### src/rtl/shift_lane_pkg.sv
// Shared types, default sizes and the lane-index helper for the symbol-lane shifter.
package shift_lane_pkg;

  typedef enum logic [1:0] {
    MODE_RFILL  = 2'b00,
    MODE_RARITH = 2'b01,
    MODE_ROT    = 2'b10,
    MODE_LFILL  = 2'b11
  } mode_e;

  localparam int DEF_SYM_W     = 5;
  localparam int DEF_LANES     = 10;
  localparam int DEF_MAX_SHIFT = 4;

  // Source lane feeding output lane 'lane' for a shift of 'amt'; -1 means "take the fill symbol".
  function automatic int lane_src(input int lane, input int amt, input int lanes,
                                  input bit left, input bit rot);
    int src;
    src = left ? (lane - amt) : (lane + amt);
    if (rot) begin
      src = ((src % lanes) + lanes) % lanes;
    end else if ((src < 0) || (src >= lanes)) begin
      src = -1;
    end
    return src;
  endfunction

endpackage

### src/rtl/shift_lane_core.sv
// Combinational symbol-lane shifter: one mux stage per shift bit, plus out-of-range override.
module shift_lane_core
  import shift_lane_pkg::*;
#(
  parameter int SYM_W     = DEF_SYM_W,
  parameter int LANES     = DEF_LANES,
  parameter int MAX_SHIFT = DEF_MAX_SHIFT,
  parameter int SHIFT_W   = 4
) (
  input  logic [LANES*SYM_W-1:0] data_i,
  input  logic [SHIFT_W-1:0]     shift_i,
  input  logic [1:0]             mode_i,
  input  logic [SYM_W-1:0]       fill_i,
  output logic [LANES*SYM_W-1:0] data_o,
  output logic                   range_ok_o
);

  localparam int W = LANES * SYM_W;
  localparam logic [SHIFT_W-1:0] MAX_K = SHIFT_W'(MAX_SHIFT);

  mode_e            mode;
  logic [SYM_W-1:0] sign_sym;
  logic [SYM_W-1:0] fill_sym;
  logic [W-1:0]     shifted;

  assign mode       = mode_e'(mode_i);
  assign sign_sym   = data_i[(LANES-1)*SYM_W +: SYM_W];
  assign fill_sym   = (mode == MODE_RARITH) ? sign_sym : fill_i;
  assign range_ok_o = (shift_i <= MAX_K);

  genvar gi, gj;
  generate
    for (gi = 0; gi < SHIFT_W; gi++) begin : g_stage
      logic [W-1:0] prev;
      logic [W-1:0] nxt;

      if (gi == 0) begin : g_first
        assign prev = data_i;
      end else begin : g_chain
        assign prev = g_stage[gi-1].nxt;
      end

      for (gj = 0; gj < LANES; gj++) begin : g_lane
        localparam int AMT     = 1 << gi;
        localparam int SRC_R   = lane_src(gj, AMT, LANES, 1'b0, 1'b0);
        localparam int SRC_L   = lane_src(gj, AMT, LANES, 1'b1, 1'b0);
        localparam int SRC_ROT = lane_src(gj, AMT, LANES, 1'b0, 1'b1);

        logic [SYM_W-1:0] r_sym;
        logic [SYM_W-1:0] l_sym;
        logic [SYM_W-1:0] rot_sym;
        logic [SYM_W-1:0] moved;

        if (SRC_R >= 0) begin : g_r
          assign r_sym = prev[SRC_R*SYM_W +: SYM_W];
        end else begin : g_rf
          assign r_sym = fill_sym;
        end

        if (SRC_L >= 0) begin : g_l
          assign l_sym = prev[SRC_L*SYM_W +: SYM_W];
        end else begin : g_lf
          assign l_sym = fill_sym;
        end

        assign rot_sym = prev[SRC_ROT*SYM_W +: SYM_W];
        assign moved   = (mode == MODE_ROT)   ? rot_sym :
                         (mode == MODE_LFILL) ? l_sym   : r_sym;
        assign nxt[gj*SYM_W +: SYM_W] = shift_i[gi] ? moved : prev[gj*SYM_W +: SYM_W];
      end
    end
  endgenerate

  assign shifted = g_stage[SHIFT_W-1].nxt;

  // Out-of-range shifts never use the staged result; the mode picks a fixed pattern instead.
  always_comb begin
    data_o = shifted;
    if (!range_ok_o) begin
      case (mode)
        MODE_ROT:    data_o = data_i;
        MODE_RARITH: data_o = {LANES{sign_sym}};
        default:     data_o = {LANES{fill_i}};
      endcase
    end
  end

endmodule

### src/rtl/shift_lane_pipe.sv
// Registered valid/ready wrapper around shift_lane_core with a saturating out-of-range counter.
module shift_lane_pipe
  import shift_lane_pkg::*;
#(
  parameter int SYM_W     = DEF_SYM_W,
  parameter int LANES     = DEF_LANES,
  parameter int MAX_SHIFT = DEF_MAX_SHIFT,
  parameter int SHIFT_W   = 4,
  parameter int ERR_W     = 16
) (
  input  logic                   clk,
  input  logic                   rst_n,
  input  logic                   in_valid,
  output logic                   in_ready,
  input  logic [LANES*SYM_W-1:0] in_data,
  input  logic [SHIFT_W-1:0]     in_shift,
  input  logic [1:0]             in_mode,
  input  logic [SYM_W-1:0]       in_fill,
  output logic                   out_valid,
  input  logic                   out_ready,
  output logic [LANES*SYM_W-1:0] out_data,
  output logic                   out_range_ok,
  output logic [ERR_W-1:0]       err_cnt,
  input  logic                   clr_err
);

  localparam int W = LANES * SYM_W;

  logic             out_valid_q, out_valid_d;
  logic [W-1:0]     out_data_q, out_data_d;
  logic             out_range_ok_q, out_range_ok_d;
  logic [ERR_W-1:0] err_cnt_q, err_cnt_d;
  logic [ERR_W-1:0] err_base;
  logic [W-1:0]     core_data;
  logic             core_ok;
  logic             accept;

  shift_lane_core #(
    .SYM_W    (SYM_W),
    .LANES    (LANES),
    .MAX_SHIFT(MAX_SHIFT),
    .SHIFT_W  (SHIFT_W)
  ) u_core (
    .data_i    (in_data),
    .shift_i   (in_shift),
    .mode_i    (in_mode),
    .fill_i    (in_fill),
    .data_o    (core_data),
    .range_ok_o(core_ok)
  );

  assign in_ready = !out_valid_q || out_ready;
  assign accept   = in_valid && in_ready;

  always_comb begin
    out_valid_d    = out_valid_q;
    out_data_d     = out_data_q;
    out_range_ok_d = out_range_ok_q;
    if (accept) begin
      out_valid_d    = 1'b1;
      out_data_d     = core_data;
      out_range_ok_d = core_ok;
    end else if (out_ready) begin
      out_valid_d = 1'b0;
    end

    // Clear applies first so a counted beat in the same cycle leaves the count at one.
    err_base  = clr_err ? '0 : err_cnt_q;
    err_cnt_d = err_base;
    if (accept && !core_ok && (err_base != '1)) begin
      err_cnt_d = err_base + ERR_W'(1);
    end
  end

  always_ff @(posedge clk or negedge rst_n) begin
    if (!rst_n) begin
      out_valid_q    <= 1'b0;
      out_data_q     <= '0;
      out_range_ok_q <= 1'b1;
      err_cnt_q      <= '0;
    end else begin
      out_valid_q    <= out_valid_d;
      out_data_q     <= out_data_d;
      out_range_ok_q <= out_range_ok_d;
      err_cnt_q      <= err_cnt_d;
    end
  end

  assign out_valid    = out_valid_q;
  assign out_data     = out_data_q;
  assign out_range_ok = out_range_ok_q;
  assign err_cnt      = err_cnt_q;

endmodule

### config.mk
export PLATFORM = asap7
export DESIGN_NAME = shift_lane_pipe
export DESIGN_NICKNAME = d
export VERILOG_FILES = /design/src/rtl/shift_lane_pkg.sv /design/src/rtl/shift_lane_core.sv /design/src/rtl/shift_lane_pipe.sv
export SDC_FILE = /design/constraint.sdc
export NUM_CORES = 1
export LEC_CHECK = 0
export BUFFER_PORTS_ARGS = -buffer_cell BUFx2_ASAP7_75t_R
export CORE_MARGIN = 0.5
export CORE_UTILIZATION = 55
export CORNER = BC
export CTS_CLUSTER_DIAMETER = 30
export DETAILED_ROUTE_END_ITERATION = 10
export GPL_ROUTABILITY_DRIVEN = 0
export PLACE_DENSITY_LB_ADDON = 0.3
export SKIP_CTS_REPAIR_TIMING = 1
export SKIP_LAST_GASP = 1
export SLEW_MARGIN = 20
export SYNTH_ARGS = -nofsm -noshare
export SYNTH_HDL_FRONTEND = slang
export SYNTH_SLANG_ARGS = --single-unit
export TNS_END_PERCENT = 20
### constraint.sdc
# times in ps, capacitances in fF
create_clock -name clk -period 360 [get_ports clk]
set_input_delay 54 -clock clk [delete_from_list [all_inputs] [get_ports clk]]
set_output_delay 54 -clock clk [all_outputs]
set_load 1 [all_outputs]
### asap7_excerpts/config.mk
# Some lines of asap7/config.mk
# The design's config.mk overrides what is set with ?=.
export DONT_USE_CELLS          = *x1p*_ASAP7* *xp*_ASAP7*
export DONT_USE_CELLS          += SDF* ICG*
export MIN_ROUTING_LAYER       ?= M2
export MIN_CLK_ROUTING_LAYER   ?= M4
export MAX_ROUTING_LAYER       ?= M7
### asap7_excerpts/tech.lef
# Some lines of asap7/lef/asap7_tech_1x_201209.lef
LAYER M2
  TYPE ROUTING ;
  DIRECTION HORIZONTAL ;
  WIDTH 0.018 ;
  PITCH 0.045 0.036 ;
END M2
LAYER M3
  TYPE ROUTING ;
  DIRECTION VERTICAL ;
  PITCH 0.036 ;
  WIDTH 0.018 ;
END M3
LAYER M4
  TYPE ROUTING ;
  DIRECTION HORIZONTAL ;
  PITCH 0.048 ;
  WIDTH 0.024 ;
END M4
LAYER M5
  TYPE ROUTING ;
  DIRECTION VERTICAL ;
  PITCH 0.048 ;
  WIDTH 0.024 ;
END M5
LAYER M6
  TYPE ROUTING ;
  DIRECTION HORIZONTAL ;
  PITCH 0.064 ;
  WIDTH 0.032 ;
END M6
LAYER M7
  TYPE ROUTING ;
  DIRECTION VERTICAL ;
  PITCH 0.064 ;
  WIDTH 0.032 ;
  TYPE ROUTING ;
  DIRECTION VERTICAL ;
END M7
# Some lines of asap7/lef/asap7sc7p5t_28_R_1x_220121a.lef
SITE asap7sc7p5t
  CLASS CORE ;
  SIZE 0.054 BY 0.270 ;
END asap7sc7p5t
### asap7_excerpts/setRC.tcl
# Some lines of asap7/setRC.tcl
# Resistance in kohm and capacitance in fF, per um of wire. Final timing uses extracted values instead.
set_layer_rc -layer M2 -resistance 4.62311E-02 -capacitance 1.84542E-01
set_layer_rc -layer M3 -resistance 3.63251E-02 -capacitance 1.53955E-01
set_layer_rc -layer M4 -resistance 2.03083E-02 -capacitance 1.89434E-01
set_layer_rc -layer M5 -resistance 1.93005E-02 -capacitance 1.71593E-01
set_layer_rc -layer M6 -resistance 1.18619E-02 -capacitance 1.76146E-01
set_layer_rc -layer M7 -resistance 1.25311E-02 -capacitance 1.47030E-01
set_wire_rc -signal -resistance 3.23151E-02 -capacitance 1.73323E-01
set_wire_rc -clock -resistance 5.13971E-02 -capacitance 1.44549E-01
### asap7_excerpts/cells.lib
/* An excerpt, not the whole library; the values are those that the flow read. It holds, for a
   selection of cell families, the type with the most instances after synthesis (run 1). It also
   covers part of the worst setup path after synthesis (run 1). Delay tables are given for some arcs
   of that path, cut to the rows and columns near its slews and loads. Of an arc's conditions, only
   those that set its delay on the path are kept. Further tables are examples, with their first few
   index points only. All files have the units and conditions of the first. Everything else is left
   out. */
/* asap7/lib/NLDM/asap7sc7p5t_AO_RVT_FF_nldm_211120.lib.gz */
library (asap7sc7p5t_AO_RVT_FF_nldm_211120) {
  delay_model : table_lookup;
  capacitive_load_unit (1,ff);
  leakage_power_unit : "1pW";
  time_unit : "1ps";
  voltage_unit : "1V";
  nom_temperature : 0;
  nom_voltage : 0.77;
  operating_conditions (PVT_0P77V_0C) {
    process : 1;
    temperature : 0;
    voltage : 0.77;
  }
  lu_table_template (delay_template_7x7_x1) {
    variable_1 : input_net_transition;
    variable_2 : total_output_net_capacitance;
  }
  power_lut_template (power_template_7x7_x1) {
    variable_1 : input_transition_time;
    variable_2 : total_output_net_capacitance;
  }
  cell (AO211x2_ASAP7_75t_R) {
    area : 0.23328;
    pin (Y) {
      direction : output;
      function : "(A1 * A2) + (B) + (C)";
      timing () {
        related_pin : "B";
        timing_sense : positive_unate;
        timing_type : combinational;
        when : "(A1 * !A2 * !C)";
        cell_fall (delay_template_7x7_x1) {
          index_1 ("5, 10");
          index_2 ("1.44, 2.88, 5.76");
          values ( \
            "16.9285, 19.4275, 23.552", \
            "18.0711, 20.5558, 24.6892" \
          );
        }
      }
      timing () {
        related_pin : "C";
        timing_sense : positive_unate;
        timing_type : combinational;
        when : "(A1 * !A2 * !B)";
        cell_fall (delay_template_7x7_x1) {
          index_1 ("20, 40, 80");
          index_2 ("1.44, 2.88");
          values ( \
            "20.1324, 22.6113", \
            "23.9748, 26.5362", \
            "29.3042, 31.9051" \
          );
        }
      }
    }
    pin (A1) {
      direction : input;
      capacitance : 0.99904;
    }
    pin (A2) {
      direction : input;
      capacitance : 0.946684;
    }
    pin (B) {
      direction : input;
      capacitance : 0.903784;
    }
    pin (C) {
      direction : input;
      capacitance : 0.944065;
    }
  }
  cell (AO21x1_ASAP7_75t_R) {
    area : 0.08748;
    leakage_power () {
      value : 82.0151;
    }
    pin (Y) {
      direction : output;
      function : "(A1 * A2) + (B)";
      internal_power () {
        related_pin : "B";
        when : "(!A1 * !A2)";
        rise_power (power_template_7x7_x1) {
          index_1 ("5, 10, 20");
          index_2 ("0.72, 1.44, 2.88");
          values ( \
            "0.124563, 0.130423, 0.135505", \
            "0.118582, 0.123404, 0.128664", \
            "0.11508, 0.119451, 0.125006" \
          );
        }
      }
    }
    pin (A1) {
      direction : input;
      capacitance : 0.620008;
    }
    pin (A2) {
      direction : input;
      capacitance : 0.634173;
    }
    pin (B) {
      direction : input;
      capacitance : 0.634463;
    }
  }
}
/* asap7/lib/NLDM/asap7sc7p5t_INVBUF_RVT_FF_nldm_220122.lib.gz */
library (asap7sc7p5t_INVBUF_RVT_FF_nldm_211120) {
  cell (BUFx2_ASAP7_75t_R) {
    area : 0.0729;
    leakage_power () {
      value : 86.9786;
    }
    pin (Y) {
      direction : output;
      function : "A";
    }
    pin (A) {
      direction : input;
      capacitance : 0.577042;
    }
  }
}
/* asap7/lib/NLDM/asap7sc7p5t_OA_RVT_FF_nldm_211120.lib.gz */
library (asap7sc7p5t_OA_RVT_FF_nldm_211120) {
  power_lut_template (power_template_7x7_x1) {
    variable_1 : input_transition_time;
    variable_2 : total_output_net_capacitance;
  }
  cell (OA21x2_ASAP7_75t_R) {
    area : 0.10206;
    leakage_power () {
      value : 118.393;
    }
    pin (Y) {
      direction : output;
      function : "(A1 * B) + (A2 * B)";
      internal_power () {
        related_pin : "B";
        when : "(!A1 * A2)";
        rise_power (power_template_7x7_x1) {
          index_1 ("5, 10, 20");
          index_2 ("1.44, 2.88");
          values ( \
            "0.2211, 0.231332", \
            "0.215092, 0.224645", \
            "0.210249, 0.217085" \
          );
        }
      }
    }
    pin (A1) {
      direction : input;
      capacitance : 0.618357;
    }
    pin (A2) {
      direction : input;
      capacitance : 0.64849;
    }
    pin (B) {
      direction : input;
      capacitance : 0.636321;
    }
  }
}
/* asap7/lib/NLDM/asap7sc7p5t_SIMPLE_RVT_FF_nldm_211120.lib.gz */
library (asap7sc7p5t_SIMPLE_RVT_FF_nldm_250407) {
  lu_table_template (delay_template_7x7) {
    variable_1 : input_net_transition;
    variable_2 : total_output_net_capacitance;
  }
  cell (AND2x2_ASAP7_75t_R) {
    area : 0.08748;
    cell_leakage_power : 91.3895;
    leakage_power () {
      value : 91.3895;
    }
    pin (Y) {
      direction : output;
      function : "(A * B)";
    }
    pin (A) {
      direction : input;
      capacitance : 0.565527;
    }
    pin (B) {
      direction : input;
      capacitance : 0.577011;
    }
  }
  cell (OR4x1_ASAP7_75t_R) {
    area : 0.10206;
    pin (Y) {
      direction : output;
      function : "(A) + (B) + (C) + (D)";
      timing () {
        related_pin : "D";
        timing_sense : positive_unate;
        timing_type : combinational;
        cell_fall (delay_template_7x7) {
          index_1 ("5, 10, 20, 40, 80");
          index_2 ("0.72, 1.44, 2.88, 5.76, 11.52");
          values ( \
            "25.4774, 28.3551, 33.0621, 40.9857, 55.1036", \
            "26.2724, 29.148, 33.85, 41.7729, 55.8902", \
            "27.7786, 30.6621, 35.3639, 43.2724, 57.4055", \
            "30.1552, 33.0999, 37.8695, 45.8455, 59.9948", \
            "33.5614, 36.5843, 41.473, 49.6212, 63.9987" \
          );
        }
      }
    }
    pin (A) {
      direction : input;
      capacitance : 0.65693;
    }
    pin (B) {
      direction : input;
      capacitance : 0.613645;
    }
    pin (C) {
      direction : input;
      capacitance : 0.612334;
    }
    pin (D) {
      direction : input;
      capacitance : 0.630443;
    }
  }
}
/* asap7/lib/NLDM/asap7sc7p5t_SEQ_RVT_FF_nldm_220123.lib */
library (asap7sc7p5t_SEQ_RVT_FF_nldm_220123) {
  lu_table_template (delay_template_7x7) {
    variable_1 : input_net_transition;
    variable_2 : total_output_net_capacitance;
  }
  cell (DFFASRHQNx1_ASAP7_75t_R) {
    area : 0.37908;
    pin (QN) {
      direction : output;
      function : "IQN";
      timing () {
        related_pin : "CLK";
        timing_sense : non_unate;
        timing_type : rising_edge;
        cell_fall (delay_template_7x7) {
          index_1 ("5, 10, 20");
          index_2 ("2.88, 5.76");
          values ( \
            "46.7566, 56.3899", \
            "48.2945, 57.9249", \
            "51.0991, 60.73" \
          );
        }
      }
    }
    pin (CLK) {
      direction : input;
      capacitance : 0.503152;
    }
    pin (D) {
      direction : input;
      capacitance : 0.623429;
    }
    pin (RESETN) {
      direction : input;
      capacitance : 0.802909;
    }
    pin (SETN) {
      direction : input;
      capacitance : 1.16446;
    }
    ff (IQN,IQNN) {
      clear : "!SETN";
      clocked_on : "CLK";
      next_state : "!D";
      preset : "!RESETN";
    }
  }
}
; ---- After elaboration in Yosys (flattened, before gate mapping)
; Index checks and enable logic that the tools add are counted.
[word_totals]
ff_bits = 68
in_bits = 66
output_inout_bits = 69
elab_cells = 138
[op_classes]
add_sub_neg = 1
order_cmp = 1
n_eq_ne = 4
mux = 121
n_reduce_logical = 7
[op_table]
columns = op, n
row1 = 5-bit two-way mux, 115
row2 = 50-bit case mux with 2 select lines, 1
row3 = 50-bit two-way mux, 1
row4 = 16-bit two-way mux, 2
row5 = 16-bit by 1-bit adder with 16-bit output (second input constant), 1
row6 = 16-bit inequality test (second input constant), 1
row7 = 2-bit == test (second input constant), 2
row8 = 4-bit by 3-bit less-or-equal comparator with 1-bit output (second input constant), 1
row9 = 1-bit logical AND, 3
row10 = 2-bit by 1-bit == test with 1-bit output (second input constant), 1
row11 = 1-bit logical NOT, 2
row12 = 1-bit two-way mux, 2
row13 = 2-bit nonzero test, 1
row14 = 1-bit logical OR, 1

; ---- Longest topological paths before layout
; Gate-level depths: netlist (run 1).
[logic_depth]
ltp_word = 14
depth_mapped = 9
mapped_depth_nobuf = 6

; ---- By module
; From an unflattened synthesis (run 1), not the netlist that was laid out.
[unflattened]
hier_cells = 1192
hier_area_um2 = 134.296
[modules_own_cells]
columns = mod, n_inst, cells_per_inst, area_per_inst_um2, seq_area_each_um2
row1 = shift_lane_core, 1, 868, 87.947, 0.000
row2 = shift_lane_pipe, 1, 324, 46.350, 25.777

; ---- Worst setup path after synthesis (run 1)
; Ideal clock, no wire load.
[synth_path]
path_type = register to register
startpoint = register err_cnt_q[0] (netlist: err_cnt[0])
endpoint = register err_cnt_q[15] (netlist: err_cnt[15])
setup_time_ps = 15.3
arrival_time_ps = 212.8
t_required_ps = 344.7
path_slack_ps = 131.9
path_stages_with_launch = 7
n_path_buf = 0
synth_period_minus_slack_ps = 228.1
cell_sequence = DFFASRHQNx1 OR5x1 AO211x2 AO211x2 OR4x1 OR4x1 AOI21x1
[synth_via]
elab_chain_len = 4
elab_cells_between_ends = 5
classes_between = 1 x add/sub / 1 x eq/ne / 2 x mux / 1 x reduce/logical
[synth_lines]
columns = element, line
row1 = from (decl), shift_lane_pipe.sv:32  ; logic [ERR_W-1:0] err_cnt_q, err_cnt_d;
row2 = from (signal assigned), shift_lane_pipe.sv:85  ; err_cnt_q <= err_cnt_d;
row3 = 16-bit two-way mux *, shift_lane_pipe.sv:68  ; err_base = clr_err ? '0 : err_cnt_q;
row4 = "parallel branches: the longest is 2 deep, another holds 16-bit by 1-bit adder with 16-bit output", n/a
row5 = 16-bit two-way mux *, shift_lane_pipe.sv:70  ; if (accept && !core_ok && (err_base != '1)) begin
row6 = named net err_cnt_d[15], shift_lane_pipe.sv:32
; Mark *: on every way through the listed nets, which the timed path passes.
; A chain may end at the register's enable or synchronous reset.

; ---- Worst setup path in the final report (run 1)
[layout_path]
startpoint = input port in_mode[1]
endpoint = register out_data_q[42] (netlist: out_data[42])
[layout_via]
elab_chain_len = 14
elab_cells_between_ends = 48
classes_between = 3 x eq/ne / 45 x mux
[layout_lines]
columns = element, line
row1 = from (decl), shift_lane_pipe.sv:17  ; input logic [1:0] in_mode,
row2 = 2-bit == test or 2-bit by 1-bit == test with 1-bit output (tied branches), "shift_lane_core.sv:68, shift_lane_core.sv:28, shift_lane_core.sv:80"
row3 = 5-bit two-way mux (on tied branches), "shift_lane_core.sv:68, shift_lane_core.sv:28"
row4 = 5-bit two-way mux (on tied branches), "shift_lane_core.sv:67, shift_lane_core.sv:68"
row5 = 5-bit two-way mux (on tied branches), "shift_lane_core.sv:69, shift_lane_core.sv:67"
row6 = 5-bit two-way mux (on tied branches), "shift_lane_core.sv:68, shift_lane_core.sv:69"
row7 = 5-bit two-way mux (on tied branches), "shift_lane_core.sv:67, shift_lane_core.sv:68"
row8 = 5-bit two-way mux (on tied branches), "shift_lane_core.sv:69, shift_lane_core.sv:67"
row9 = 5-bit two-way mux (on tied branches), "shift_lane_core.sv:68, shift_lane_core.sv:69"
row10 = 5-bit two-way mux (on tied branches), "shift_lane_core.sv:67, shift_lane_core.sv:68"
row11 = 5-bit two-way mux (on tied branches), "shift_lane_core.sv:69, shift_lane_core.sv:67"
row12 = 5-bit two-way mux (on tied branches), "shift_lane_core.sv:68, shift_lane_core.sv:69"
row13 = 5-bit two-way mux, shift_lane_core.sv:67  ; assign moved = (mode == MODE_ROT) ? rot_sym :
row14 = 5-bit two-way mux, shift_lane_core.sv:69  ; assign nxt[gj*SYM_W +: SYM_W] = shift_i[gi] ? moved : prev[gj*SYM_W +: SYM_W];
row15 = 50-bit two-way mux *, shift_lane_core.sv:79  ; if (!range_ok_o) begin
row16 = to (signal assigned), shift_lane_pipe.sv:83  ; out_data_q <= out_data_d;
row17 = to (decl), shift_lane_pipe.sv:30  ; logic [W-1:0] out_data_q, out_data_d;
; Every way passes the cells marked *; elsewhere a longest branch is shown, timed or not.

; ---- The excerpt's cells in the synthesized netlist (run 1)
[synth_cells_by_type]
columns = cell, n, total_area_um2
row1 = AO21x1, 177, 15.484
row2 = BUFx2, 107, 7.800
row3 = OA21x2, 103, 10.512
row4 = AND2x2, 97, 8.486
row5 = DFFASRHQNx1, 68, 25.777
row6 = OR4x1, 17, 1.735
row7 = AO211x2, 15, 3.499
row8 = other types (35), 547, 56.804
row9 = total, 1131, 130.097

; ---- Slew, load and delay along the worst setup path after synthesis (run 1)
; Ideal clock, no wire load.
[synth_launch]
path_type = register to register
launch_clk_at_ps = 0.0
[synth_path_arcs]
columns = cell, pins, edge_in_out, input_transition_ps, load_fF, arc_delay_ps
row1 = DFFASRHQNx1, CLK -> QN, rise -> fall, 0.0, 4.87, 51.9
row2 = OR5x1, A -> Y, fall -> fall, 36.3, 3.67, 43.1
row3 = AO211x2, C -> Y, fall -> fall, 26.6, 1.55, 21.6
row4 = AO211x2, B -> Y, fall -> fall, 8.4, 2.77, 20.0
row5 = OR4x1, D -> Y, fall -> fall, 11.4, 4.04, 37.3
row6 = OR4x1, D -> Y, fall -> fall, 26.5, 1.09, 30.0
row7 = AOI21x1, A2 -> Y, fall -> rise, 12.4, 0.62, 8.9
[synth_capture]
arrival_time_ps = 212.8
t_required_ps = 344.7
path_slack_ps = 131.9

==> PnR_summary.wiki, run 1 <==
{| class="wikitable"
! Metric !! Value
|-
| Run status || finished clean
|-
| Global route overflow || 0
|-
| Arrival @ worst endpoint || 330 ps
|-
| Final hold violation count || 0
|-
| Area growth, synth to finish || 8.86%
|-
| Net Switching || 0.418 mW
|-
| Remaining max-slew budget at the tightest pin || 0.449
|-
| Proportion of synthesized chip area in sequential cells || 0.198
|-
| Commonest register cell after synthesis || DFFASRHQNx1_ASAP7_75t_R
|-
| Static leakage || 78.1 nW
|-
| Number of violations of the max-capacitance limit || 0
|-
| Via density per instance || 9.27
|-
| Iter 0 DRT Violations || 569
|-
| Syn Inst Count || 1131
|-
| Clock tree root driver cell || BUFx4_ASAP7_75t_R
|-
| Mapped cell area || 130 um2
|-
| Asr flop ratio synth || 1.00
|-
| Min-Delay Path Class || in2reg
|-
| FILL cells || 1341
|-
| Setup TNS || 0 ps
|-
| Buffers on Ports || 134
|-
| Die X || 16.4 um
|-
| Pin count of the biggest net entering global routing || 109
|-
| Residual antenna-violating net count after detailed routing || 0
|-
| PnR Total Power || 1.08 mW
|-
| Die ar. || 268 um2
|-
| Sequential share of power || 0.268
|-
| Max rail drop VDD || 2870 uV
|-
| Sinks on Clock Net || 68
|-
| Drt total wl || 3790 um
|-
| Upper clock frequency limit || 3.49 GHz
|-
| Internal power || 0.662 mW
|-
| Actual slew at the worst max-slew pin || 176 ps
|-
| DP Area || 140 um2
|-
| Fraction of power spent switching nets || 0.387
|-
| Effective utilization at floorplan || 0.561
|-
| Maximum net fanout on the critical path || 83
|-
| Fraction of layout cells with a size suffix above 1 || 0.419
|-
| CTS clock-pin slew for the worst setup and hold paths || 16 ps
|-
| Total core area || 232 um2
|-
| Number of levels in the clock H-tree || 3
|-
| Min Clock Period, post-route || 286 ps
|-
| Post-synthesis area per instance || 0.115 um2
|-
| Element type at the critical path end || flip-flop
|-
| Global-route wire length before repair || 5750 um
|-
| Post-DP HPWL || 2620 um
|-
| Hold Worst Slack || 19.8 ps
|-
| Required time of the critical path || 404 ps
|-
| CP Class || in2reg
|-
| Total area of multi-input combinational cells || 91.8 um2
|-
| Antenna diodes || 0
|-
| Comb pwr share || 0.523
|-
| Total track usage || 0.167
|-
| Clock skew after layout || 3.19 ps
|-
| Clock power frac || 0.209
|-
| Clock Path Buffers || 2
|-
| Die Y || 16.4 um
|-
| Cell with the most instances after synthesis || AO21x1_ASAP7_75t_R
|-
| Hold wc startpoint || in_valid
|-
| CTS tree || done
|-
| Standard-cell rows || 56
|-
| Non-Filler Cell Area, Final || 142 um2
|-
| Critical path startpoint || in_mode[1]
|-
| Routed len/inst || 2.78 um
|-
| Syn. warnings || 1
|-
| Flip-flop and latch count after synthesis || 68
|-
| Startpoint of the worst register-to-register path || err_cnt[0]
|-
| Setup violation total in the final timing report || 0
|-
| Top cells by instance count after synthesis || AO21x1_ASAP7_75t_R (177), BUFx2_ASAP7_75t_R (107), OA21x2_ASAP7_75t_R (103)
|-
| Post-synthesis cell type count || 42
|-
| Setup repair after global routing missed its margin || false
|-
| Leading post-synthesis cells by cell area || DFFASRHQNx1_ASAP7_75t_R (20%), AO21x1_ASAP7_75t_R (12%), OA21x2_ASAP7_75t_R (8.1%)
|-
| Reg-to-reg slack, setup || 120 ps
|-
| Synth top area share || 0.198
|-
| Number of top-level pins || 135
|-
| CP startpoint kind || input pin
|-
| Number of cells on the worst hold path || 3
|-
| Number of max-slew violations in the final report || 0
|-
| Number of remaining DRC errors || 0
|-
| PD cells || 7630 nW/um2
|-
| Area taken by flip-flops and latches || 25.8 um2
|-
| CTS Buf Count || 9
|-
| Leading area contributor after synthesis || DFFASRHQNx1_ASAP7_75t_R
|-
| Via total after detailed routing || 12663
|-
| Post-layout net count || 1315
|-
| Detailed-router iteration count before antenna repair || 4
|-
| Final critical-path share of the clock period || 0.796
|-
| Logic depth of the worst register-to-register path || 6
|-
| Clock Latency Late Sink || 48 ps
|-
| Via count of the first global-routing pass || 10592
|}
==> worst max-delay path, cell delays in order <==
cell and delay [ps]:
BUFx2_ASAP7_75t_R 36, NAND2x2_ASAP7_75t_R 13, BUFx6f_ASAP7_75t_R 23, OA211x2_ASAP7_75t_R 53
AO21x1_ASAP7_75t_R 21, OA22x2_ASAP7_75t_R 20, AO222x2_ASAP7_75t_R 30, AO221x1_ASAP7_75t_R 22
==> power by group through the flow <==
| stage | sequential [mW] | clock [mW] | combinational [mW] |
|---|---|---|---|
| 2_1_floorplan | 0.294 | 0 | 0.428 |
| 3_3_place_gp | 0.295 | 0 | 0.554 |
| 3_5_place_dp | 0.296 | 0 | 0.556 |
| 4_1_cts | 0.289 | 0.223 | 0.557 |
| 5_1_grt | 0.291 | 0.232 | 0.584 |
| 6_report | 0.289 | 0.226 | 0.565 |
==> metrics by stage <==
stage,utilization,std cells,setup WS (ps)
after floorplan,-,1198,132
after global placement,0.603,1350,63.0
after detailed placement,0.603,1350,66.3
after CTS,0.611,1366,115
after global routing,0.611,1366,91.8
final,0.611,1366,73.6
==> layer usage <==
layer  GRT usage  vias up  wire length, um
M7             0        -                0
M6             0        0               11
M5        0.0382       10              121
M4        0.0658      188              800
M3         0.301     1511             1690
M2         0.421     6539             1170
M1             -     4415                -
==> state kept, by name, indices dropped and copies added (netlist names) <==
signal        cells
out_data         50
out_valid         1
err_cnt          16
out_range_ok      1
==> kinds of logic after synthesis <==
family,share of synthesized area
xor gates and xnor gates,0.00997
other,0.000336
buffers and inverters,0.0960
AOI/OAI and AO/OA,0.462
and+or+nand+nor,0.234
DFF,0.198
==> placed cells by master (no fill, tap or decap), drive strengths merged, types with 9 or more instances in the layout <==
cell type,synthesis,layout
BUF,118,170
TIEHI,1,68
AND3,75,75
OAI21,14,14
NOR2,16,16
AO32,9,9
NAND2,14,14
AO211,15,15
AND2,98,98
INV,81,85
OA211,63,63
OA21,103,103
AO22,30,30
AO221,69,69
OR2,36,36
AND4,21,21
DFFASRHQN,68,68
OR4,17,17
OR3,54,54
AO21,177,177
OA22,10,10
==> area by class of cell <==
cell class,instances,share of cell area
clock inverter,4,0.00247
inverter,81,0.0253
clock buffer,12,0.0106
multi-input combinational,863,0.648
tap,112,0.0231
timing repair buffer,158,0.0871
sequential,68,0.182
tie,68,0.0210
==> worst paths after layout <==
| check | end |
|---|---|
| min | out_valid |
| min in group asynchronous | out_data[45] |
| max in group asynchronous | out_data[26] |
| max reg2reg | err_cnt[15] |
| max | out_data[42] |
| min reg2reg | err_cnt[15] |
Power figures use the tool's default switching activity.
==> run 2, diff against run 1 <==
--- a/config.mk
+++ b/config.mk
@@ -5,6 +5,7 @@
 export SDC_FILE = /design/constraint.sdc
 export NUM_CORES = 1
 export LEC_CHECK = 0
+export ABC_AREA = 1
 export BUFFER_PORTS_ARGS = -buffer_cell BUFx2_ASAP7_75t_R
 export CORE_MARGIN = 0.5
 export CORE_UTILIZATION = 55
==> constraint.sdc (replaced) <==
# times in ps, capacitances in fF
create_clock -name clk -period 300 [get_ports clk]
set_input_delay 45 -clock clk [delete_from_list [all_inputs] [get_ports clk]]
set_output_delay 45 -clock clk [all_outputs]
set_load 1 [all_outputs]
==> PnR_summary.wiki, run 2 <==
{| class="wikitable"
! Metric !! Value
|-
| Run status || finished clean (unchanged)
|-
| Most common cell after layout, fill and taps aside || NAND2x1_ASAP7_75t_R (was AO21x1_ASAP7_75t_R)
|-
| Final hold violation count || 0 (unchanged)
|-
| Remaining max-slew budget at the tightest pin || 0.535 (was 0.449)
|-
| CP Class || reg2reg (was in2reg)
|-
| Post-synthesis area per instance || 0.112 um2 (was 0.115 um2)
|-
| PD cells || 9420 nW/um2 (was 7630 nW/um2)
|-
| Cell with the most instances after synthesis || NAND2x1_ASAP7_75t_R (was AO21x1_ASAP7_75t_R)
|-
| Placement-stage worst setup slack || 23.5 ps (was 66.3 ps)
|-
| Global-route wire length before repair || 4910 um (was 5750 um)
|-
| Residual antenna-violating net count after detailed routing || 0 (unchanged)
|-
| Min-Delay Path Class || in2async (was in2reg)
|-
| Die Y || 16.1 um (was 16.4 um)
|-
| Area growth, synth to finish || 12.2% (was 8.86%)
|-
| Setup repair after global routing missed its margin || false (unchanged)
|-
| Syn. warnings || 1 (unchanged)
|-
| Proportion of synthesized chip area in sequential cells || 0.206 (was 0.198)
|-
| Syn Inst Count || 1118 (was 1131)
|-
| Via density per instance || 7.74 (was 9.27)
|-
| Final critical-path share of the clock period || 0.842
|-
| Post-layout net count || 1357 (was 1315)
|-
| Required time of the critical path || 333 ps (was 404 ps)
|-
| Arrival @ worst endpoint || 286 ps (was 330 ps)
|-
| Number of levels in the clock H-tree || 3 (unchanged)
|-
| Detailed-router iteration count before antenna repair || 4 (unchanged)
|-
| Iter 0 DRT Violations || 293 (was 569)
|-
| Global routing usage on M4 || 0.0472 (was 0.0658)
|-
| Via total after detailed routing || 10881 (was 12663)
|-
| Min Clock Period, post-route || 253 ps
|-
| Max rail drop VDD || 3080 uV (was 2870 uV)
|-
| Hold Worst Slack || 7.91 ps (was 19.8 ps)
|-
| Antenna diodes || 0 (unchanged)
|-
| Standard-cell rows || 55 (was 56)
|-
| Total track usage || 0.146 (was 0.167)
|-
| Number of max-slew violations in the final report || 0 (unchanged)
|-
| Actual slew at the worst max-slew pin || 149 ps (was 176 ps)
|-
| Fraction of layout cells with a size suffix above 1 || 0.262 (was 0.419)
|-
| Logic depth of the worst register-to-register path || 11 (was 6)
|-
| Global route overflow || 0 (unchanged)
|-
| Max reg flops || 50 (unchanged)
|-
| Effective utilization at floorplan || 0.562 (was 0.561)
|-
| Post-synthesis cell type count || 39 (was 42)
|-
| Clock Latency Late Sink || 47 ps (was 48 ps)
|-
| Worst setup slack after layout || 47.3 ps (was 73.6 ps)
|-
| Maximum net fanout on the critical path || 27 (was 83)
|-
| Element type at the critical path end || flip-flop (unchanged)
|-
| Routed len/inst || 2.24 um (was 2.78 um)
|-
| Buffers on Ports || 134 (unchanged)
|-
| Post-Route Utilization || 0.631 (was 0.611)
|-
| Total core area || 223 um2 (was 232 um2)
|-
| Die X || 16.1 um (was 16.4 um)
|-
| Upper clock frequency limit || 3.96 GHz
|-
| Setup violation total in the final timing report || 0 (unchanged)
|-
| CTS Buf Count || 9 (unchanged)
|-
| Number of remaining DRC errors || 0 (unchanged)
|-
| Pin count of the biggest net entering global routing || 55 (was 109)
|-
| Clock Path Buffers || 2 (unchanged)
|-
| PnR Total Power || 1.32 mW (was 1.08 mW)
|-
| Top cells by instance count after synthesis || NAND2x1_ASAP7_75t_R (144), INVx1_ASAP7_75t_R (140), OAI21x1_ASAP7_75t_R (123) (was AO21x1_ASAP7_75t_R (177), BUFx2_ASAP7_75t_R (107), OA21x2_ASAP7_75t_R (103))
|-
| M3 demand-to-capacity share in global routing || 0.240 (was 0.301)
|-
| Setup TNS || 0 ps (unchanged)
|-
| Via count of the first global-routing pass || 9204 (was 10592)
|-
| Drt total wl || 3150 um (was 3790 um)
|-
| Clock skew after layout || 2.38 ps (was 3.19 ps)
|-
| Most frequent cells in the layout || NAND2x1_ASAP7_75t_R (144), INVx1_ASAP7_75t_R (140), BUFx2_ASAP7_75t_R (136) (was AO21x1_ASAP7_75t_R (177), BUFx2_ASAP7_75t_R (134), OA21x2_ASAP7_75t_R (103))
|-
| Synth top area share || 0.206 (was 0.198)
|-
| Post-DP HPWL || 2510 um (was 2620 um)
|-
| Leading post-synthesis cells by cell area || DFFASRHQNx1_ASAP7_75t_R (21%), OAI21x1_ASAP7_75t_R (11%), AOI21x1_ASAP7_75t_R (11%) (was DFFASRHQNx1_ASAP7_75t_R (20%), AO21x1_ASAP7_75t_R (12%), OA21x2_ASAP7_75t_R (8.1%))
|-
| CTS tree || done (unchanged)
|-
| Most heavily used metal layer in global routing || M2 (unchanged)
|-
| Clock tree root driver cell || BUFx4_ASAP7_75t_R (unchanged)
|-
| CTS clock-pin slew for the worst setup and hold paths || 19 ps (was 16 ps)
|-
| Mapped cell area || 125 um2 (was 130 um2)
|-
| Asr flop ratio synth || 1.00 (unchanged)
|-
| Number of top-level pins || 135 (unchanged)
|-
| Die ar. || 259 um2 (was 268 um2)
|-
| Commonest register cell after synthesis || DFFASRHQNx1_ASAP7_75t_R (unchanged)
|-
| Flip-flop and latch count after synthesis || 68 (unchanged)
|-
| GR M2 Demand/Resource || 0.420 (was 0.421)
|-
| Sinks on Clock Net || 68 (unchanged)
|-
| Static leakage || 71.1 nW (was 78.1 nW)
|-
| CP startpoint kind || flip-flop (was input pin)
|-
| Number of violations of the max-capacitance limit || 0 (unchanged)
|-
| Leading area contributor after synthesis || DFFASRHQNx1_ASAP7_75t_R (unchanged)
|}
[run 2: final cells by class]
type,instances,area (um2)
sequential,68,25.8
fill,1314,82.3
clock buffer,14,1.71
clock inverter,2,0.175
inverter,151,6.82
tap,110,3.21
multi-input combinational,818,85.7
tie,68,2.97
timing repair buffer,175,14.2
[run 2: final timing paths]
path                               from      endpoint  slack [ps]
setup / recovery              out_valid   err_cnt[13]          47
hold / removal                    rst_n  out_data[23]           8
setup reg to reg              out_valid   err_cnt[13]          47
hold reg to reg            out_data[26]  out_data[26]          47
max in group asynchronous         rst_n  out_data[34]         213
min in group clk            in_shift[3]  out_data[17]          12
[run 2: power by group]
group	switching (mW)	internal (mW)	total (mW)
clock network	0.131	0.144	0.275
registers	0.0274	0.327	0.354
logic	0.414	0.281	0.696
total	0.573	0.752	1.32
[run 2: per-stage QoR]
stage / cells / instance area, um2
after floorplan: 1185 / 128
after CTS: 1406 / 141
final: 1406 / 141
after global placement: 1390 / 139
after detailed placement: 1390 / 139
after global routing: 1406 / 141
[run 2: metal layers]
| layer | share of wire | wire length (um) | vias to the layer above |
|---|---|---|---|
| M3 | 0.41 | 1300 | 1005 |
| M7 | 0 | 0 | - |
| M4 | 0.18 | 552 | 85 |
| M5 | 0.015 | 48 | 2 |
| M1 | - | - | 4003 |
| M6 | 0.00032 | 1 | 0 |
| M2 | 0.40 | 1250 | 5786 |
[run 2: logic make-up (layout without fill, tap and decap cells)]
group	Yosys count	count (layout)	synth area share
XOR/XNOR	12	12	0.0156
buffers and inverters	231	342	0.110
other	1	68	0.000349
AND/OR/NAND/NOR	307	307	0.226
flip-flops	68	68	0.206
AO/OA/AOI/OAI	499	499	0.442
[run 2: worst max-delay path, stage by stage, from the launching register on]
cell	delay [ps]
DFFASRHQNx1_ASAP7_75t_R	46
INVx3_ASAP7_75t_R	10
NAND2x2_ASAP7_75t_R	9
AND2x4_ASAP7_75t_R	25
INVx3_ASAP7_75t_R	14
NOR2x2_ASAP7_75t_R	12
INVx2_ASAP7_75t_R	14
AOI21x1_ASAP7_75t_R	27
NAND2x1_ASAP7_75t_R	25
NOR2x1_ASAP7_75t_R	15
NAND2x1_ASAP7_75t_R	13
XNOR2x1_ASAP7_75t_R	16
==> run 3, diff against run 2 <==
--- a/config.mk
+++ b/config.mk
@@ -5,10 +5,10 @@
 export SDC_FILE = /design/constraint.sdc
 export NUM_CORES = 1
 export LEC_CHECK = 0
-export ABC_AREA = 1
+export ABC_AREA = 0
 export BUFFER_PORTS_ARGS = -buffer_cell BUFx2_ASAP7_75t_R
 export CORE_MARGIN = 0.5
-export CORE_UTILIZATION = 55
+export CORE_UTILIZATION = 54
 export CORNER = BC
 export CTS_CLUSTER_DIAMETER = 30
 export DETAILED_ROUTE_END_ITERATION = 10
==> constraint.sdc (replaced) <==
# times in ps, capacitances in fF
create_clock -name clk -period 210 [get_ports clk]
set_input_delay 31.5 -clock clk [delete_from_list [all_inputs] [get_ports clk]]
set_output_delay 31.5 -clock clk [all_outputs]
set_load 1 [all_outputs]
==> PnR_summary.wiki, run 3 (synthesis gave the netlist of run 1 again) <==
{| class="wikitable"
! Metric !! Value
|-
| Global route overflow || 0 (unchanged)
|-
| Element type at the critical path end || flip-flop (unchanged)
|-
| M3 demand-to-capacity share in global routing || 0.341 (was 0.240)
|-
| Min Clock Period, post-route || 214 ps (was 253 ps)
|-
| Drt total wl || 4050 um (was 3150 um)
|-
| Fraction of layout cells with a size suffix above 1 || 0.481 (was 0.262)
|-
| Standard-cell rows || 57 (was 55)
|-
| Via count of the first global-routing pass || 11424 (was 9204)
|-
| Number of violations of the max-capacitance limit || 0 (unchanged)
|-
| Setup violation total in the final timing report || 3 (was 0)
|-
| Die ar. || 273 um2 (was 259 um2)
|-
| Logic depth of the worst register-to-register path || 6 (was 11)
|-
| DP Area || 155 um2 (was 139 um2)
|-
| Crit path top cell by count || AO211x2_ASAP7_75t_R
|-
| Most frequent cells in the layout || AO21x1_ASAP7_75t_R (177), BUFx2_ASAP7_75t_R (136), BUFx3_ASAP7_75t_R (130) (was NAND2x1_ASAP7_75t_R (144), INVx1_ASAP7_75t_R (140), BUFx2_ASAP7_75t_R (136))
|-
| Clock tree root driver cell || BUFx4_ASAP7_75t_R (unchanged)
|-
| CTS clock-pin slew for the worst setup and hold paths || 21 ps (was 19 ps)
|-
| Total core area || 238 um2 (was 223 um2)
|-
| Number of remaining DRC errors || 0 (unchanged)
|-
| Reg-to-reg slack, setup || -4 ps (was 47 ps)
|-
| Non-Filler Cell Area, Final || 157 um2 (was 141 um2)
|-
| PD cells || 12400 nW/um2 (was 9420 nW/um2)
|-
| Number of top-level pins || 135 (unchanged)
|-
| Global-route wire length before repair || 6120 um (was 4910 um)
|-
| Antenna diodes || 0 (unchanged)
|-
| Sinks on Clock Net || 68 (unchanged)
|-
| Clock Path Buffers || 2 (unchanged)
|-
| Max reg flops || 50 (unchanged)
|-
| Pin count of the biggest net entering global routing || 50 (was 55)
|-
| Area growth, synth to finish || 20.9% (was 12.2%)
|-
| Maximum net fanout on the critical path || 4 (was 27)
|-
| Detailed-router iteration count before antenna repair || 4 (unchanged)
|-
| Number of levels in the clock H-tree || 3 (unchanged)
|-
| Total track usage || 0.179 (was 0.146)
|-
| Upper clock frequency limit || 4.68 GHz (was 3.96 GHz)
|-
| Die Y || 16.5 um (was 16.1 um)
|-
| Required time of the critical path || 245 ps (was 333 ps)
|-
| Global routing usage on M4 || 0.0622 (was 0.0472)
|-
| Number of max-slew violations in the final report || 0 (unchanged)
|-
| Worst setup slack after layout || -3.73 ps (was 47.3 ps)
|-
| Residual antenna-violating net count after detailed routing || 0 (unchanged)
|-
| Final hold violation count || 0 (unchanged)
|-
| Die X || 16.5 um (was 16.1 um)
|-
| Clock skew after layout || 2.46 ps (was 2.38 ps)
|-
| Actual slew at the worst max-slew pin || 85.0 ps (was 149 ps)
|-
| Length of routed wiring on M2 || 1240 um (was 1250 um)
|-
| Post-Route Utilization || 0.662 (was 0.631)
|-
| Post-layout net count || 1465 (was 1357)
|-
| Failing checks || setup timing
|-
| Max rail drop VDD || 5100 uV (was 3080 uV)
|-
| Via density per instance || 8.77 (was 7.74)
|-
| Via total after detailed routing || 13312 (was 10881)
|-
| Iter 0 DRT Violations || 628 (was 293)
|-
| Run status || finished with violations (was finished clean)
|-
| Effective utilization at floorplan || 0.547 (was 0.562)
|-
| Final critical-path share of the clock period || 1.02 (was 0.842)
|-
| Remaining max-slew budget at the tightest pin || 0.735 (was 0.535)
|-
| Static leakage || 94.3 nW (was 71.1 nW)
|-
| CP Class || reg2reg (unchanged)
|-
| Min-Delay Path Class || in2async (unchanged)
|-
| Routed len/inst || 2.67 um (was 2.24 um)
|-
| M4 wirelength from detailed routing || 843 um (was 552 um)
|-
| Max stage delay cell, worst path || DFFASRHQNx1_ASAP7_75t_R (unchanged)
|-
| Setup repair after global routing missed its margin || true (was false)
|-
| CTS tree || done (unchanged)
|-
| GR M2 Demand/Resource || 0.441 (was 0.420)
|-
| M3 WL || 1880 um (was 1300 um)
|-
| R2r endpoint || err_cnt[13] (unchanged)
|-
| Arrival @ worst endpoint || 249 ps (was 286 ps)
|-
| Cells traversed along the worst timing path || OR5x1 -> AO211x2 -> AO211x2 -> OR4x1 -> OR3x1 -> XNOR2x1 (was INVx3 -> NAND2x2 -> AND2x4 -> INVx3 -> NOR2x2 -> INVx2 -> AOI21x1 -> NAND2x1 -> NOR2x1 -> NAND2x1 -> XNOR2x1)
|-
| CTS Buf Count || 9 (unchanged)
|-
| Buffers on Ports || 134 (unchanged)
|-
| CP startpoint kind || flip-flop (unchanged)
|-
| Most common cell after layout, fill and taps aside || AO21x1_ASAP7_75t_R (was NAND2x1_ASAP7_75t_R)
|-
| Post-DP HPWL || 3100 um (was 2510 um)
|-
| FILL cells || 1362 (was 1314)
|-
| Startpoint of the worst register-to-register path || err_cnt[3] (was out_valid)
|-
| Critical path startpoint || err_cnt[3] (was out_valid)
|-
| Most heavily used metal layer in global routing || M2 (unchanged)
|-
| Clock Latency Late Sink || 48 ps (was 47 ps)
|-
| Maximum single-stage delay on the critical path || 44 ps (was 46 ps)
|}
run 3: cell types whose count changed in the layout (fill, tap and decap cells not counted), moves of 60 or more:
cell	previous run	this run
AOI21x1_ASAP7_75t_R	116	4
AO221x1_ASAP7_75t_R	5	69
NOR2x1_ASAP7_75t_R	101	16
OA211x2_ASAP7_75t_R	3	63
AND3x1_ASAP7_75t_R	9	75
AND2x2_ASAP7_75t_R	16	97
OAI21x1_ASAP7_75t_R	123	14
AO21x1_ASAP7_75t_R	117	177
NAND2x1_ASAP7_75t_R	144	13
BUFx3_ASAP7_75t_R	26	130
INVx1_ASAP7_75t_R	140	79
run 3: worst max-delay path by stage:
stage | endpoint | slack (ps) | cells past startpoint
global route | err_cnt[15] | -7 | 6
detailed placement | out_data[42] | -26 | 8
global placement | out_data[42] | -23 | 8
CTS | err_cnt[13] | -0.6 | 6
floorplan | err_cnt[15] | -16 | 6
finish | err_cnt[13] | -4 | 6
run 3: final cells by class:
type / instances / area [um2] / area share
inverter: 81 / 3.59 / 0.0228
clock inverter: 4 / 0.350 / 0.00222
multi-input combinational: 863 / 91.8 / 0.584
timing repair buffer: 308 / 28.0 / 0.178
tap: 114 / 3.32 / 0.0211
clock buffer: 12 / 1.50 / 0.00954
sequential: 68 / 25.8 / 0.164
tie: 68 / 2.97 / 0.0189
run 3: power breakdown:
part,switching (mW),internal (mW),leakage (nW)
Sequential,0.0238,0.470,7.60
Combinational,0.521,0.552,85.2
Clock,0.199,0.189,1.48
run 3: layer usage:
metal  vias up  share of wire
M6           2              0
M7           -        0.00074
M1        4716              -
M3        1574           0.46
M5           2          0.021
M2        6861           0.31
M4         157           0.21
run 3: metrics by stage:
| step | setup slack, ps | hold slack [ps] | std cells | power (mW) | TNS [ps] |
|---|---|---|---|---|---|
| 6_report | -3.73 | 1.14 | 1518 | 1.95 | -9.70 |
| 2_1_floorplan | -16.2 | 5.71 | 1198 | 1.24 | -77.0 |
| 3_5_place_dp | -26.0 | 42.9 | 1499 | 1.56 | -836 |
| 3_3_place_gp | -23.1 | 42.4 | 1499 | 1.55 | -724 |
| 4_1_cts | -0.603 | -10.0 | 1515 | 1.94 | -0.730 |
| 5_1_grt | -7.03 | 0.387 | 1518 | 2.00 | -18.3 |
run 3: critical path, delay by kind of cell, from the launching register on:
| family | cells | cell delay (ps) |
|---|---|---|
| AO/OA/AOI/OAI | 2 | 40 |
| XOR/XNOR | 1 | 11 |
| flip-flops | 1 | 44 |
| AND/OR/NAND/NOR | 3 | 103 |
